===== src/rtl/uart_cmd_responder_if.sv =====
// FIFO-pair and register-bus signals seen by the UART command responder.
// The master modport is the responder side; slave is the FIFO/register side.
interface uart_cmd_responder_if #(
  parameter int unsigned DATA_BITS = 8,
  parameter int unsigned ADDR_BITS = 8
);
  logic [DATA_BITS-1:0] rx_data;
  logic                 rx_empty;
  logic                 rx_read_req;
  logic                 tx_full;
  logic                 tx_write_req;
  logic [DATA_BITS-1:0] tx_wdata;
  logic [ADDR_BITS-1:0] reg_addr;
  logic [DATA_BITS-1:0] reg_wdata;
  logic                 reg_we;
  logic                 reg_re;
  logic [DATA_BITS-1:0] reg_rdata;

  modport master (
    input  rx_data, rx_empty, tx_full, reg_rdata,
    output rx_read_req, tx_write_req, tx_wdata, reg_addr, reg_wdata, reg_we, reg_re
  );

  modport slave (
    output rx_data, rx_empty, tx_full, reg_rdata,
    input  rx_read_req, tx_write_req, tx_wdata, reg_addr, reg_wdata, reg_we, reg_re
  );
endinterface


===== src/rtl/uart_cmd_responder.sv =====
// Pops framed commands from the RX FIFO, performs one register read or write per frame
// and pushes a single response byte into the TX FIFO.
module uart_cmd_responder #(
  parameter int unsigned         DATA_BITS      = 8,
  parameter int unsigned         ADDR_BITS      = 8,
  parameter int unsigned         TIMEOUT_CYCLES = 1_000_000,
  parameter logic [DATA_BITS-1:0] CMD_WR        = 8'h57,
  parameter logic [DATA_BITS-1:0] CMD_RD        = 8'h52,
  parameter logic [DATA_BITS-1:0] RSP_ACK       = 8'h06,
  parameter logic [DATA_BITS-1:0] RSP_NAK       = 8'h15
) (
  input  logic                  clk,
  input  logic                  reset,
  uart_cmd_responder_if.master  bus,
  output logic                  busy,
  output logic                  frame_err
);

  localparam int unsigned      CntW   = $clog2(TIMEOUT_CYCLES);
  localparam logic [CntW-1:0]  CntMax = CntW'(TIMEOUT_CYCLES - 1);

  localparam logic [2:0] StIdle    = 3'd0;
  localparam logic [2:0] StGetAddr = 3'd1;
  localparam logic [2:0] StGetData = 3'd2;
  localparam logic [2:0] StRegWr   = 3'd3;
  localparam logic [2:0] StRegRd   = 3'd4;
  localparam logic [2:0] StRdWait  = 3'd5;
  localparam logic [2:0] StSend    = 3'd6;

  logic [2:0]           state_q, state_d;
  logic                 is_wr_q, is_wr_d;
  logic [CntW-1:0]      cnt_q, cnt_d;
  logic [DATA_BITS-1:0] tx_wdata_q, tx_wdata_d;
  logic [ADDR_BITS-1:0] reg_addr_q, reg_addr_d;
  logic [DATA_BITS-1:0] reg_wdata_q, reg_wdata_d;

  logic in_get;
  logic pop;
  logic timeout;

  assign in_get  = (state_q == StGetAddr) || (state_q == StGetData);
  assign pop     = ((state_q == StIdle) || in_get) && !bus.rx_empty;
  // A byte arriving on the last allowed cycle still wins over the abort.
  assign timeout = in_get && bus.rx_empty && (cnt_q == CntMax);

  always_comb begin
    state_d     = state_q;
    is_wr_d     = is_wr_q;
    tx_wdata_d  = tx_wdata_q;
    reg_addr_d  = reg_addr_q;
    reg_wdata_d = reg_wdata_q;
    cnt_d       = '0;
    if (in_get && bus.rx_empty && (cnt_q != CntMax)) begin
      cnt_d = cnt_q + 1'b1;
    end

    case (state_q)
      StIdle: begin
        if (pop) begin
          if (bus.rx_data == CMD_WR) begin
            is_wr_d = 1'b1;
            state_d = StGetAddr;
          end else if (bus.rx_data == CMD_RD) begin
            is_wr_d = 1'b0;
            state_d = StGetAddr;
          end else begin
            tx_wdata_d = RSP_NAK;
            state_d    = StSend;
          end
        end
      end
      StGetAddr: begin
        if (timeout) begin
          state_d = StIdle;
        end else if (pop) begin
          reg_addr_d = bus.rx_data[ADDR_BITS-1:0];
          state_d    = is_wr_q ? StGetData : StRegRd;
        end
      end
      StGetData: begin
        if (timeout) begin
          state_d = StIdle;
        end else if (pop) begin
          reg_wdata_d = bus.rx_data;
          state_d     = StRegWr;
        end
      end
      StRegWr: begin
        tx_wdata_d = RSP_ACK;
        state_d    = StSend;
      end
      StRegRd: begin
        state_d = StRdWait;
      end
      StRdWait: begin
        tx_wdata_d = bus.reg_rdata;
        state_d    = StSend;
      end
      StSend: begin
        if (!bus.tx_full) begin
          state_d = StIdle;
        end
      end
      default: begin
        state_d = StIdle;
      end
    endcase
  end

  always_ff @(posedge clk or negedge reset) begin
    if (!reset) begin
      state_q     <= StIdle;
      is_wr_q     <= 1'b0;
      cnt_q       <= '0;
      tx_wdata_q  <= '0;
      reg_addr_q  <= '0;
      reg_wdata_q <= '0;
    end else begin
      state_q     <= state_d;
      is_wr_q     <= is_wr_d;
      cnt_q       <= cnt_d;
      tx_wdata_q  <= tx_wdata_d;
      reg_addr_q  <= reg_addr_d;
      reg_wdata_q <= reg_wdata_d;
    end
  end

  assign bus.rx_read_req  = pop;
  assign bus.tx_write_req = (state_q == StSend) && !bus.tx_full;
  assign bus.tx_wdata     = tx_wdata_q;
  assign bus.reg_addr     = reg_addr_q;
  assign bus.reg_wdata    = reg_wdata_q;
  assign bus.reg_we       = (state_q == StRegWr);
  assign bus.reg_re       = (state_q == StRegRd);
  assign busy             = (state_q != StIdle);
  assign frame_err        = timeout;

endmodule


===== src/flat_wrapper.sv =====
// flat-port wrapper written by rule: the top's interface ports become plain ports
module uart_cmd_responder_flat 
#(
  parameter int unsigned         DATA_BITS      = 8,
  parameter int unsigned         ADDR_BITS      = 8,
  parameter int unsigned         TIMEOUT_CYCLES = 1_000_000,
  parameter logic [DATA_BITS-1:0] CMD_WR        = 8'h57,
  parameter logic [DATA_BITS-1:0] CMD_RD        = 8'h52,
  parameter logic [DATA_BITS-1:0] RSP_ACK       = 8'h06,
  parameter logic [DATA_BITS-1:0] RSP_NAK       = 8'h15
)
  (clk, reset, busy, frame_err, bus_rx_data, bus_rx_empty, bus_tx_full, bus_reg_rdata, bus_rx_read_req, bus_tx_write_req, bus_tx_wdata, bus_reg_addr, bus_reg_wdata, bus_reg_we, bus_reg_re);
  uart_cmd_responder_if #(.DATA_BITS(DATA_BITS), .ADDR_BITS(ADDR_BITS)) bus_i ();
  input  logic clk;
  input  logic reset;
  output logic busy;
  output logic frame_err;
  input wire logic [$bits(bus_i.rx_data)-1:0] bus_rx_data;
  input wire logic [$bits(bus_i.rx_empty)-1:0] bus_rx_empty;
  input wire logic [$bits(bus_i.tx_full)-1:0] bus_tx_full;
  input wire logic [$bits(bus_i.reg_rdata)-1:0] bus_reg_rdata;
  output wire logic [$bits(bus_i.rx_read_req)-1:0] bus_rx_read_req;
  output wire logic [$bits(bus_i.tx_write_req)-1:0] bus_tx_write_req;
  output wire logic [$bits(bus_i.tx_wdata)-1:0] bus_tx_wdata;
  output wire logic [$bits(bus_i.reg_addr)-1:0] bus_reg_addr;
  output wire logic [$bits(bus_i.reg_wdata)-1:0] bus_reg_wdata;
  output wire logic [$bits(bus_i.reg_we)-1:0] bus_reg_we;
  output wire logic [$bits(bus_i.reg_re)-1:0] bus_reg_re;
  assign bus_i.rx_data = bus_rx_data;
  assign bus_i.rx_empty = bus_rx_empty;
  assign bus_i.tx_full = bus_tx_full;
  assign bus_i.reg_rdata = bus_reg_rdata;
  assign bus_rx_read_req = bus_i.rx_read_req;
  assign bus_tx_write_req = bus_i.tx_write_req;
  assign bus_tx_wdata = bus_i.tx_wdata;
  assign bus_reg_addr = bus_i.reg_addr;
  assign bus_reg_wdata = bus_i.reg_wdata;
  assign bus_reg_we = bus_i.reg_we;
  assign bus_reg_re = bus_i.reg_re;
  uart_cmd_responder #(.DATA_BITS(DATA_BITS), .ADDR_BITS(ADDR_BITS), .TIMEOUT_CYCLES(TIMEOUT_CYCLES), .CMD_WR(CMD_WR), .CMD_RD(CMD_RD), .RSP_ACK(RSP_ACK), .RSP_NAK(RSP_NAK)) u_core (.clk(clk), .reset(reset), .bus(bus_i), .busy(busy), .frame_err(frame_err));
endmodule

===== config.mk =====
export PLATFORM = ihp-sg13g2
export DESIGN_NAME = uart_cmd_responder_flat
export DESIGN_NICKNAME = d
export VERILOG_FILES = /design/src/rtl/uart_cmd_responder_if.sv /design/src/rtl/uart_cmd_responder.sv /design/src/flat_wrapper.sv
export SDC_FILE = /design/constraint.sdc
export NUM_CORES = 1
export LEC_CHECK = 0
export BUFFER_PORTS_ARGS = -buffer_cell sg13g2_buf_4
export CAP_MARGIN = 20
export CORE_UTILIZATION = 50
export DETAILED_ROUTE_END_ITERATION = 7
export PLACE_DENSITY_LB_ADDON = 0.12
export SYNTH_ARGS = -nofsm -noshare
export SYNTH_HDL_FRONTEND = slang
export SYNTH_SLANG_ARGS = --single-unit

===== constraint.sdc =====
create_clock -name clk -period 1.1 [get_ports clk]
set_input_delay 0.22 -clock clk [delete_from_list [all_inputs] [get_ports clk]]
set_output_delay 0.22 -clock clk [all_outputs]
set_load 0.01 [all_outputs]

==> results of run 1 <==
-- power breakdown --
part	switching [mW]	internal, mW
clock	0.364	0.301
sequential	0.187	3.06
combinational	0.974	1.41
total	1.53	4.76
-- cells in the final DEF (no fill, tap or decap), types with 2 or more instances in the layout --
cell             Yosys  final
sg13g2_buf_1         0     68
sg13g2_buf_4         0     61
sg13g2_dfrbpq_1     48     39
sg13g2_mux2_1       17     17
sg13g2_nand2_1      16     14
sg13g2_xnor2_1      13     13
sg13g2_buf_8         4     13
sg13g2_buf_2         3     13
sg13g2_inv_1        15     12
sg13g2_nor2_2        1     12
sg13g2_o21ai_1      11     11
sg13g2_nor2_1       22     11
sg13g2_and2_1       11     11
sg13g2_dfrbpq_2      0      9
sg13g2_nand3_1       8      8
sg13g2_nor3_2        0      7
sg13g2_a21o_1        7      7
sg13g2_nand4_1       6      6
sg13g2_xor2_1        6      6
sg13g2_nor4_2        0      5
sg13g2_a21oi_1       6      5
sg13g2_and4_1        3      3
sg13g2_nand2b_1      3      3
sg13g2_nor2b_2       0      2
sg13g2_nand2_2       0      2
sg13g2_inv_4         0      2
sg13g2_a22oi_1       2      2
sg13g2_a221oi_1      2      2
-- layout make-up --
class | instances | area share [%]
Clock buffer | 9 | 2.11
Inverter | 15 | 1.70
Multi-Input combinational cell | 156 | 30.2
Sequential cell | 48 | 38.3
Timing Repair Buffer | 147 | 27.8
-- worst max-delay path: cells and delay by family (launching register included) --
family	cells	cell delay, ns
flops	1	0.20
simple gates	3	0.40
buf+inv	2	0.26
-- flip-flops by register name, indices dropped and copies added, names as in the netlist --
name / cells
u_core.cnt_q: 20
u_core.is_wr_q: 1
u_core.bus.reg_wdata: 8
u_core.state_q: 3
u_core.bus.reg_addr: 8
u_core.bus.tx_wdata: 8
-- logic make-up after synthesis --
logic type,after synthesis
muxes,17
AOI/OAI and AO/OA,28
xor gates and xnor gates,19
and+or+nand+nor,92
DFF,48
buffers and inverters,22
-- how the worst max path moves through the flow --
stage                                                     to                       start  cells past startpoint
after floorplan                   u_core.cnt_q[17]$_DFF_PN0_   u_core.cnt_q[0]$_DFF_PN0_                      6
after global placement    u_core.bus.tx_wdata[6]$_DFFE_PN0P_              bus_rx_data[3]                      7
after detailed placement  u_core.bus.tx_wdata[3]$_DFFE_PN0P_              bus_rx_data[3]                      7
after CTS                                          frame_err   u_core.cnt_q[3]$_DFF_PN0_                      4
after global routing                               frame_err  u_core.cnt_q[10]$_DFF_PN0_                      5
final                                              frame_err  u_core.cnt_q[10]$_DFF_PN0_                      5
-- per-layer routing --
metal | global-route usage, % | up-vias | wire length (um)
Metal5 | 0 | - | 0
Metal4 | 0 | 0 | 272
Metal3 | 11.4 | 51 | 3540
Metal2 | 19.6 | 973 | 5130
Metal1 | - | 1115 | -
-- stage by stage --
stage          TNS (ns)  util, %  hold WS [ns]
5_1_grt           -3.44     74.4         0.144
4_1_cts          -0.860     70.6         0.152
3_3_place_gp      -1.08     65.1         0.279
3_5_place_dp      -1.26     65.1         0.282
2_1_floorplan         0        -         0.288
6_report         -0.848     74.4         0.160
-- repair_timing --
item                                    in CTS  in global routing
endpoints found under the hold margin        0                  0
hold buffers                                 0                  0
endpoints found under the setup margin      33                 35
resized for setup                           30                 45
pin swaps                                   14                 36
setup buffers                               22                 18
==> results.txt, run 1 <==
----------------------------------------------------
[Status]
  Result of the run ... finished, violations left
  Failing checks ... negative setup slack

[Cells and area]
  Filler instances ... 341
  Final net count ... 397
  Antenna diode instance count ... 0
  Total area of sequential cells ... 2370 sq um
  P&R area growth vs syn ... 45.5%
  Area of all placed cells without fillers ... 6190 sq um
  Non-filler cells, final ... 375
  Share of cells above drive strength 1 ... 34.7%
  Area occupied by multi-input gates ... 1870 sq um

[STA]
  Setup repair after global routing missed its margin ... yes
  Fin crit share ... 118%
  Max Clock Freq ... 769 MHz
  Fin Clk Skew ... 0.00758 ns
  Transition time of the tightest slew-check pin ... 0.319 ns
  Post-layout worst setup margin ... -0.200 ns
  Final setup violation count ... 24
  Max transition margin ... 87.3%
  Hold Violations, Final ... 0
  Minimum period implied by the final worst setup slack ... 1.30 ns
  Final number of max-transition violations ... 0
  Pins over their fanout limit ... 0

[Synthesis]
  Cells after synthesis ... 226
  Number of warnings printed during yosys synthesis ... 1
  Library cell with the highest instance count after synthesis ... sg13g2_dfrbpq_1
  Compound-cell area share of the yosys netlist ... 6.91%
  Simple-gate share of the synthesized area ... 19.3%
  Leading area contributor after synthesis ... sg13g2_dfrbpq_1
  Number of unique standard cell types used by synthesis ... 28
  Top-area cell type share of the netlist area ... 55.3%
  Combinational family with the most area after synthesis ... simple AND/OR/NAND/NOR gates
  Netlist area before placement ... 4250 sq um
  Avg Cell Area, Syn ... 18.8 sq um
  Register bit total from synthesis ... 48
  Number of nets produced by synthesis ... 246
  Multiplexer fraction of the synthesized cell area ... 7.25%
  Fraction of synthesized cell area in xor and xnor cells ... 6.48%
  Dominant register cell in the synthesized netlist ... sg13g2_dfrbpq_1
  Main area contributors after synthesis ... sg13g2_dfrbpq_1 (55%), sg13g2_mux2_1 (7.2%), sg13g2_xnor2_1 (4.4%)
  Commonest cells in the synthesized netlist ... sg13g2_dfrbpq_1 (48), sg13g2_nor2_1 (22), sg13g2_mux2_1 (17), sg13g2_nand2_1 (16), sg13g2_inv_1 (15)
  Share of synthesized area occupied by flip-flops and latches ... 55.3%

[Die]
  Width of the chip ... 127 um
  DIE AREA ... 16200 sq um
  Core region area ... 8320 sq um
  Starting density of the core ... 51.2%
  Io pins ... 50
  Num rows ... 24
  N_taps ... 0
  Die Y ... 127 um

[Worst setup path]
  Capturing element type of the critical path ... primary output
  Crit path max fanout ... 3
  Endpoint required time on the critical path ... 0.88 ns
  Stage delay of the slowest cell on the critical path ... 0.20 ns
  CP Launch Type ... flop
  Register-to-Register Setup Slack ... -0.07 ns
  Type of the worst setup path ... flop to primary output
  Worst reg2reg startpoint ... u_core.cnt_q[16]$_DFF_PN0_
  R2R cell count ... 6
  Cell chain of the critical path ... nor4_2 -> nand4_1 -> buf_2 -> nor3_2 -> buf_4
  Data arrival time of the critical path ... 1.08 ns
  Critical-path cell with the highest stage delay ... sg13g2_dfrbpq_2
  Reg-to-reg critical path endpoint ... u_core.state_q[0]$_DFFE_PN0P_

[Clock tree]
  Clock slew at the register clock pins of the worst setup and hold paths ... 0.05 ns
  CTS tree ... built
  Buffer levels on the longest clock path ... 2
  Sink count of the clock tree ... 48
  Maximum level of the CTS H-tree ... 3
  Root buf cell ... sg13g2_buf_4
  CTS buffer count ... 9
  Source-to-sink clock delay at the later pin of the worst-skew pair ... 0.23 ns

[Global route]
  Vias in the first global route ... 2149
  Largest net degree at the start of global routing ... 9
  Initial antenna violation count ... 0
  Wire length of the first global-routing pass ... 13400 um
  Total Routing Usage GR ... 7.49%
  Remaining Overflow, GRT ... 0

[Place]
  Count of port buffers added during placement ... 49
  Placed cells ... 332
  Routability cong. ... 0.450
  Placement Setup Slack ... -0.0950 ns
  HPWL reported at the end of detailed placement ... 6130 um
  Placed cell area ... 5410 sq um

[Routing]
  Overall routed net length ... 8940 um
  Wirelength per Cell ... 23.8 um
  Antenna Nets Post-Route ... 0
  Via total after detailed routing ... 2139
  Count of unresolved DRC violations after routing ... 0
  DR iter-0 viols ... 104
  Vias per cell ... 5.70
  TritonRoute pass-1 iters ... 4

[Power and ir drop]
  Areal power density over the cells ... 1020 nW/um^2
  Worst VDD drop ... 9930 uV
  Overall power consumption ... 6.29 mW
  Leakage power of the design ... 187 nW

[Worst hold path]
  Hold path start ... bus_reg_rdata[2]
  Type of the most critical hold path ... input pin to flop
  Worst Hold Path EP ... u_core.bus.tx_wdata[2]$_DFFE_PN0P_
  Cells on Worst Hold Path ... 3

[Run]
  Max-capacitance violation count ... 0

----------------------------------------------------
Power figures use the tool's default switching activity.
==> inputs of run 2 (changes only) <==
CORE_MARGIN = 20   (was not set)
==> run 2 against run 1 <==
The flow still finishes with violations (negative setup slack). Total power shrank 4.8%. Final area shrank 6.6%. Cell count shrank 5.6%. Wire length shrank 6.0%. Sequential share of layout area grew 2.5 points. Count of clock-buffer cells in the layout is the same. Via count shrank 5.1%. Die area grew 8.0%. Fmax shrank 1.7%. Critical path depth shrank 1. Utilization shrank 1.9 points. Largest cell class unchanged.
==> results.txt, run 2 (same netlist as run 1, synthesis figures left out) <==
----------------------------------------------------
[Place]
  Routability cong. ... 0.513 (+14%)
  Placement Setup Slack ... -0.0623 ns (+0.0327 ns)
  Placed cells ... 325 (-2.1%)
  Count of port buffers added during placement ... 49 (unchanged)
  HPWL reported at the end of detailed placement ... 6270 um (+2.4%)

[Power and ir drop]
  Sw Share ... 24.0% (-0.26 points)
  Leakage power of the design ... 183 nW (-2.4%)
  Areal power density over the cells ... 1040 nW/um^2 (+1.9%)
  Worst VDD drop ... 8900 uV (-10%)
  Share of power burned in combinational logic ... 34.9% (-3.0 points)
  Power dissipated by switching net loads ... 1.44 mW (-5.8%)
  Overall power consumption ... 5.99 mW (-4.8%)
  Power share of the clock group ... 11.0% (+0.4 points)
  Internal power ... 4.55 mW (-4.4%)
  Proportion of power drawn by flip-flops and latches ... 54.1% (+2.5 points)

[Die]
  N_taps ... 0 (unchanged)
  Die Y ... 132 um (+3.9%)
  DIE AREA ... 17500 sq um (+8.0%)
  Io pins ... 50 (unchanged)
  Width of the chip ... 132 um (+3.9%)
  Core region area ... 7970 sq um (-4.2%)
  Starting density of the core ... 53.4% (+2.2 points)
  Num rows ... 23 (-4.2%)

[Worst setup path]
  Endpoint required time on the critical path ... 0.88 ns (about the same)
  Capturing element type of the critical path ... primary output
  Crit path max fanout ... 2 (-1)
  Buffering stage count on the worst path with inverters included ... 1 (-1)
  Stage delay of the slowest cell on the critical path ... 0.28 ns (+0.08 ns)
  Delay-heaviest family, CP ... simple AND/OR/NAND/NOR gates
  Critical-path cell with the highest stage delay ... sg13g2_or4_1
  Type of the worst setup path ... flop to primary output
  Reg-to-reg critical path endpoint ... u_core.state_q[2]$_DFFE_PN0P_
  Worst reg2reg startpoint ... u_core.cnt_q[15]$_DFF_PN0_
  R2R cell count ... 6 (unchanged)
  Cell chain of the critical path ... nand3b_1 -> or4_1 -> nor3_2 -> buf_4
  Register-to-Register Setup Slack ... -0.19 ns (-0.12 ns)
  Data arrival time of the critical path ... 1.10 ns (+0.02 ns)
  CP Launch Type ... flop

[Cells and area]
  Flip-flop count of the largest register after layout ... 20 (unchanged)
  Most common cell after layout, fill and taps aside ... sg13g2_buf_4
  Antenna diode instance count ... 0 (unchanged)
  Biggest register ... u_core.cnt_q
  Filler instances ... 345 (+1.2%)
  Commonest cells after routing, fill and taps aside ... sg13g2_buf_4 (60), sg13g2_buf_1 (54), sg13g2_dfrbpq_1 (44)
  P&R area growth vs syn ... 35.9%
  Final net count ... 376 (-5.3%)
  Non-filler cells, final ... 354 (-5.6%)
  Share of cells above drive strength 1 ... 28.0% (-6.7 points)
  Utilization of the core after routing ... 72.5% (-1.9 points)

[Worst hold path]
  Cells on Worst Hold Path ... 3 (unchanged)
  Worst Hold Path EP ... u_core.bus.tx_wdata[2]$_DFFE_PN0P_
  Type of the most critical hold path ... input pin to flop
  Hold path start ... bus_reg_rdata[2]

[Routing]
  TritonRoute pass-1 iters ... 4 (unchanged)
  Antenna Nets Post-Route ... 0 (unchanged)
  Vias per cell ... 5.73 (+0.48%)
  Count of unresolved DRC violations after routing ... 0 (unchanged)
  Wirelength per Cell ... 23.7 um (-0.44%)
  Overall routed net length ... 8410 um (-6.0%)
  DR iter-0 viols ... 110 (+5.8%)
  Via total after detailed routing ... 2029 (-5.1%)

[Status]
  Failing checks ... negative setup slack
  Result of the run ... finished, violations left

[STA]
  Sum of negative setup slack ... -3.14 ns (-2.29 ns)
  Max transition margin ... 87.8% (+0.50 points)
  Fin Clk Skew ... 0.00645 ns (-0.00113 ns)
  Final setup violation count ... 34 (+42%)
  Fin crit share ... 120% (+2.1 points)
  Setup repair after global routing missed its margin ... yes
  Final number of max-transition violations ... 0 (unchanged)
  Pins over their fanout limit ... 0 (unchanged)
  Minimum period implied by the final worst setup slack ... 1.32 ns (+0.0229 ns)
  Hold Violations, Final ... 0 (unchanged)
  Post-layout worst setup margin ... -0.223 ns (-0.0229 ns)
  Max Clock Freq ... 756 MHz (-1.7%)
  Transition time of the tightest slew-check pin ... 0.306 ns (-0.0126 ns)

[Global route]
  Wire length of the first global-routing pass ... 12800 um (-4.5%)
  Vias in the first global route ... 1973 (-8.2%)
  Largest net degree at the start of global routing ... 9 (unchanged)
  Initial antenna violation count ... 0 (unchanged)
  Total Routing Usage GR ... 6.59% (-0.90 points)
  Remaining Overflow, GRT ... 0 (unchanged)

[Clock tree]
  Clock slew at the register clock pins of the worst setup and hold paths ... 0.05 ns (about the same)
  CTS tree ... built
  Maximum level of the CTS H-tree ... 3 (unchanged)
  Sink count of the clock tree ... 48 (unchanged)
  Root buf cell ... sg13g2_buf_4
  Source-to-sink clock delay at the later pin of the worst-skew pair ... 0.23 ns (about the same)
  Buffer levels on the longest clock path ... 2 (unchanged)
  CTS buffer count ... 9 (unchanged)
  Post-CTS Hold Fix Bufs ... 0 (unchanged)

[Run]
  Max-capacitance violation count ... 0 (unchanged)

----------------------------------------------------
## run 2: cell count changes in the layout (fill, tap and decap cells not counted), moves of 4 or more
cell,change
sg13g2_nor4_1,+4
sg13g2_buf_1,-14
sg13g2_buf_8,-6
sg13g2_nor4_2,-4
sg13g2_nor2_1,+10
sg13g2_dfrbpq_1,+5
sg13g2_dfrbpq_2,-5
sg13g2_nor2_2,-10
## run 2: repair_timing
action                     in CTS  in global routing
setup buffers                  13                 10
setup endpoints to repair      34                 41
pin swaps                       9                 10
gates resized for setup        20                 18
cloned                          0                  0
## run 2: routing by layer
| layer | wire length [um] | track usage (%) | vias up |
|---|---|---|---|
| Metal1 | - | - | 1072 |
| Metal2 | 4450 | 17.2 | 886 |
| Metal3 | 3460 | 10.1 | 69 |
| Metal4 | 475 | 0 | 2 |
| Metal5 | 18 | 0 | - |
## run 2: area by class of cell
class                   count  area (sq um)  share of cell area, %
repair buffers            126          1420                   24.6
clock buffers               9           131                   2.26
flip-flops and latches     48          2360                   40.8
inverters                  15           107                   1.85
multi-input cells         156          1760                   30.5
## run 2: worst register-to-register path: cells and delay by family (launching register included)
kind            cells  stage delay, ns
compound gates      2            0.30
simple gates        3            0.58
flops               1            0.18
buf+inv             1            0.11
## run 2: worst max-delay path by stage
stage	start	to	depth (start not counted)
after floorplan	u_core.cnt_q[0]$_DFF_PN0_	u_core.cnt_q[17]$_DFF_PN0_	6
after global placement	u_core.cnt_q[10]$_DFF_PN0_	u_core.cnt_q[1]$_DFF_PN0_	7
after detailed placement	u_core.state_q[1]$_DFFE_PN0P_	u_core.bus.tx_wdata[3]$_DFFE_PN0P_	5
after CTS	u_core.cnt_q[15]$_DFF_PN0_	frame_err	4
after global routing	u_core.state_q[0]$_DFFE_PN0P_	frame_err	5
final	u_core.cnt_q[15]$_DFF_PN0_	frame_err	4
## run 2: power by group through the flow
stage	combinational [mW]	sequential (mW)	clock (mW)
CTS	1.96	3.24	0.678
detailed placement	1.76	3.27	0
global route	2.24	3.29	0.738
finish	2.09	3.24	0.659
global placement	1.74	3.26	0
floorplan	0.859	3.29	0
## run 2: per-stage QoR
| stage | instance area (sq um) | hold WS (ns) |
|---|---|---|
| detailed placement | 5310 | 0.287 |
| CTS | 5650 | 0.153 |
| global placement | 5310 | 0.278 |
| global route | 5780 | 0.155 |
| floorplan | 4260 | 0.288 |
| finish | 5780 | 0.162 |
==> inputs of run 3 (changes only) <==
TNS_END_PERCENT = 50   (was not set)
==> run 3 against run 2 <==
The run still ends with negative setup slack unresolved. Clock skew decreased by 0.0024 ns. Clock power is essentially flat. Non-clock buffer count grew 6. Worst setup slack improved by 0.029 ns. Fmax up 2.2%. Highest routed layer is now Metal4. Critical path depth did not move. First-iteration DRC count fell by 54%. Global-route usage fell by 0.081 points. Sequential power barely moved. Final area rose by 1.8%. Combinational power about the same.
==> results.txt, run 3 (same netlist as run 1, synthesis figures left out) <==
----------------------------------------------------
[Status]
  Result of the run ... finished, violations left
  Failing checks ... negative setup slack

[Routing]
  Antenna Nets Post-Route ... 0 (unchanged)
  Vias per cell ... 5.48 (-4.5%)
  DR iter-0 viols ... 51 (-54%)
  Wirelength per Cell ... 22.7 um (-4.3%)
  Count of unresolved DRC violations after routing ... 0 (unchanged)
  TritonRoute pass-1 iters ... 4 (unchanged)
  Overall routed net length ... 8180 um (-2.7%)
  Via total after detailed routing ... 1971 (-2.9%)

[Clock tree]
  Root buf cell ... sg13g2_buf_4
  Post-CTS Hold Fix Bufs ... 0 (unchanged)
  CTS tree ... built
  Sink count of the clock tree ... 48 (unchanged)
  Buffer levels on the longest clock path ... 2 (unchanged)
  CTS buffer count ... 9 (unchanged)
  Source-to-sink clock delay at the later pin of the worst-skew pair ... 0.23 ns (about the same)
  Clock slew at the register clock pins of the worst setup and hold paths ... 0.05 ns (about the same)
  Maximum level of the CTS H-tree ... 3 (unchanged)

[Die]
  DIE AREA ... 17500 sq um (unchanged)
  Io pins ... 50 (unchanged)
  Die Y ... 132 um (unchanged)
  Num rows ... 23 (unchanged)
  Core region area ... 7970 sq um (unchanged)
  Width of the chip ... 132 um (unchanged)
  Starting density of the core ... 53.4% (unchanged)
  N_taps ... 0 (unchanged)

[Global route]
  Gr busiest metal ... Metal2
  Initial antenna violation count ... 0 (unchanged)
  Total Routing Usage GR ... 6.51% (-0.081 points)
  Metal2 usage ... 16.9% (-0.30 points)
  Largest net degree at the start of global routing ... 9 (unchanged)
  Wire length of the first global-routing pass ... 12800 um (-0.23%)
  Remaining Overflow, GRT ... 0 (unchanged)
  GRT Metal3 Usage ... 10.0% (-0.061 points)
  Metal4 track utilization from global routing ... 0% (unchanged)
  Vias in the first global route ... 2086 (+5.7%)

[Place]
  Placed cell area ... 5390 sq um (+1.5%)
  Routability cong. ... 0.512 (-0.16%)
  HPWL reported at the end of detailed placement ... 6370 um (+1.5%)
  Count of port buffers added during placement ... 49 (unchanged)

[Worst setup path]
  Critical path capture point ... frame_err
  R2R cell count ... 7 (+1)
  Launching element of the worst setup path ... u_core.cnt_q[5]$_DFF_PN0_
  Capturing element type of the critical path ... primary output
  Cell chain of the critical path ... nand2_2 -> or4_1 -> nor3_2 -> buf_4
  CP Launch Type ... flop
  Critical-path cell with the highest stage delay ... sg13g2_or4_1
  Reg-to-reg critical path endpoint ... u_core.state_q[2]$_DFFE_PN0P_
  Crit path max fanout ... 3 (+1)
  Worst reg2reg startpoint ... u_core.cnt_q[5]$_DFF_PN0_
  Endpoint required time on the critical path ... 0.88 ns (about the same)
  Stage delay of the slowest cell on the critical path ... 0.24 ns (-0.04 ns)
  Register-to-Register Setup Slack ... -0.12 ns (+0.07 ns)
  Data arrival time of the critical path ... 1.07 ns (-0.03 ns)
  Type of the worst setup path ... flop to primary output

[Cells and area]
  Share of cells above drive strength 1 ... 34.2% (+6.2 points)
  Biggest register ... u_core.cnt_q
  Area of all placed cells without fillers ... 5890 sq um (+1.8%)
  Commonest cells after routing, fill and taps aside ... sg13g2_buf_4 (60), sg13g2_buf_1 (59), sg13g2_dfrbpq_1 (38)
  Antenna diode instance count ... 0 (unchanged)
  Utilization of the core after routing ... 73.8% (+1.3 points)
  P&R area growth vs syn ... 38.3%
  Most common cell after layout, fill and taps aside ... sg13g2_buf_4
  Flip-flop count of the largest register after layout ... 20 (unchanged)
  Final net count ... 382 (+1.6%)

[STA]
  Sum of negative setup slack ... -2.43 ns (+0.707 ns)
  Fin Clk Skew ... 0.00406 ns (-0.00238 ns)
  Worst slack on hold paths ... 0.153 ns (-0.00930 ns)
  Setup repair after global routing missed its margin ... yes
  Final number of max-transition violations ... 0 (unchanged)
  Fin crit share ... 118% (-2.6 points)
  Hold Violations, Final ... 0 (unchanged)
  Minimum period implied by the final worst setup slack ... 1.29 ns (-0.0285 ns)
  Final setup violation count ... 23 (-32%)
  Max Clock Freq ... 773 MHz (+2.2%)
  Pins over their fanout limit ... 0 (unchanged)
  Post-layout worst setup margin ... -0.194 ns (+0.0285 ns)
  Max transition margin ... 87.1% (-0.74 points)
  Transition time of the tightest slew-check pin ... 0.325 ns (+0.0186 ns)

[Power and ir drop]
  Worst VDD drop ... 6700 uV (-25%)
  Leakage power of the design ... 174 nW (-4.7%)
  Overall power consumption ... 6.00 mW (+0.17%)
  Areal power density over the cells ... 1020 nW/um^2 (-1.6%)

[Worst hold path]
  Type of the most critical hold path ... input pin to flop

[Run]
  Max-capacitance violation count ... 0 (unchanged)

----------------------------------------------------
[run 3: changes by cell type in the layout (fill, tap and decap cells not counted), sizes merged]
cell,delta
buf,+6
[run 3: worst min-delay path by stage]
stage                                              end                          startpoint  slack (ns)  depth (start not counted)
finish              u_core.bus.tx_wdata[2]$_DFFE_PN0P_                    bus_reg_rdata[2]        0.15                          3
global route        u_core.bus.tx_wdata[2]$_DFFE_PN0P_                    bus_reg_rdata[2]        0.14                          3
CTS                 u_core.bus.tx_wdata[2]$_DFFE_PN0P_                    bus_reg_rdata[2]        0.15                          3
detailed placement  u_core.bus.tx_wdata[2]$_DFFE_PN0P_  u_core.bus.tx_wdata[2]$_DFFE_PN0P_        0.28                          2
global placement    u_core.bus.tx_wdata[2]$_DFFE_PN0P_  u_core.bus.tx_wdata[2]$_DFFE_PN0P_        0.27                          2
floorplan                   u_core.is_wr_q$_DFFE_PN0P_          u_core.is_wr_q$_DFFE_PN0P_        0.29                          2
[run 3: metrics by stage]
step | setup slack [ns] | instances
after global routing | -0.272 | 360
after detailed placement | -0.0959 | 337
after floorplan | -0.0268 | 226
after CTS | -0.212 | 358
after global placement | -0.0790 | 337
final | -0.194 | 360
[run 3: timing repair]
item	CTS	global route
hold endpoints to repair	0	0
pin swaps	13	26
gates resized for setup	28	32
endpoints found under the setup margin	32	34
setup buffers	12	3
[run 3: critical path, delay by kind of cell, from the launching register on]
| kind | cells | cell delay, ns |
|---|---|---|
| flops | 1 | 0.22 |
| simple gates | 3 | 0.47 |
| buf+inv | 1 | 0.14 |
[run 3: layout make-up]
type                            instances  area (sq um)
Fill cell                             356          2080
Timing Repair Buffer                  132          1470
Sequential cell                        48          2370
Clock buffer                            9           131
Multi-Input combinational cell        156          1830
Inverter                               15          90.7
[run 3: routing by layer]
layer | vias up | routed length [um]
Metal5 | - | 0
Metal4 | 0 | 72
Metal3 | 12 | 3340
Metal2 | 872 | 4770
Metal1 | 1087 | -
[run 3: report_power, final]
group	internal, mW	total, mW	switching (mW)
clock network	0.300	0.658	0.358
logic	1.22	2.10	0.883
registers	3.05	3.24	0.189
total	4.57	6.00	1.43
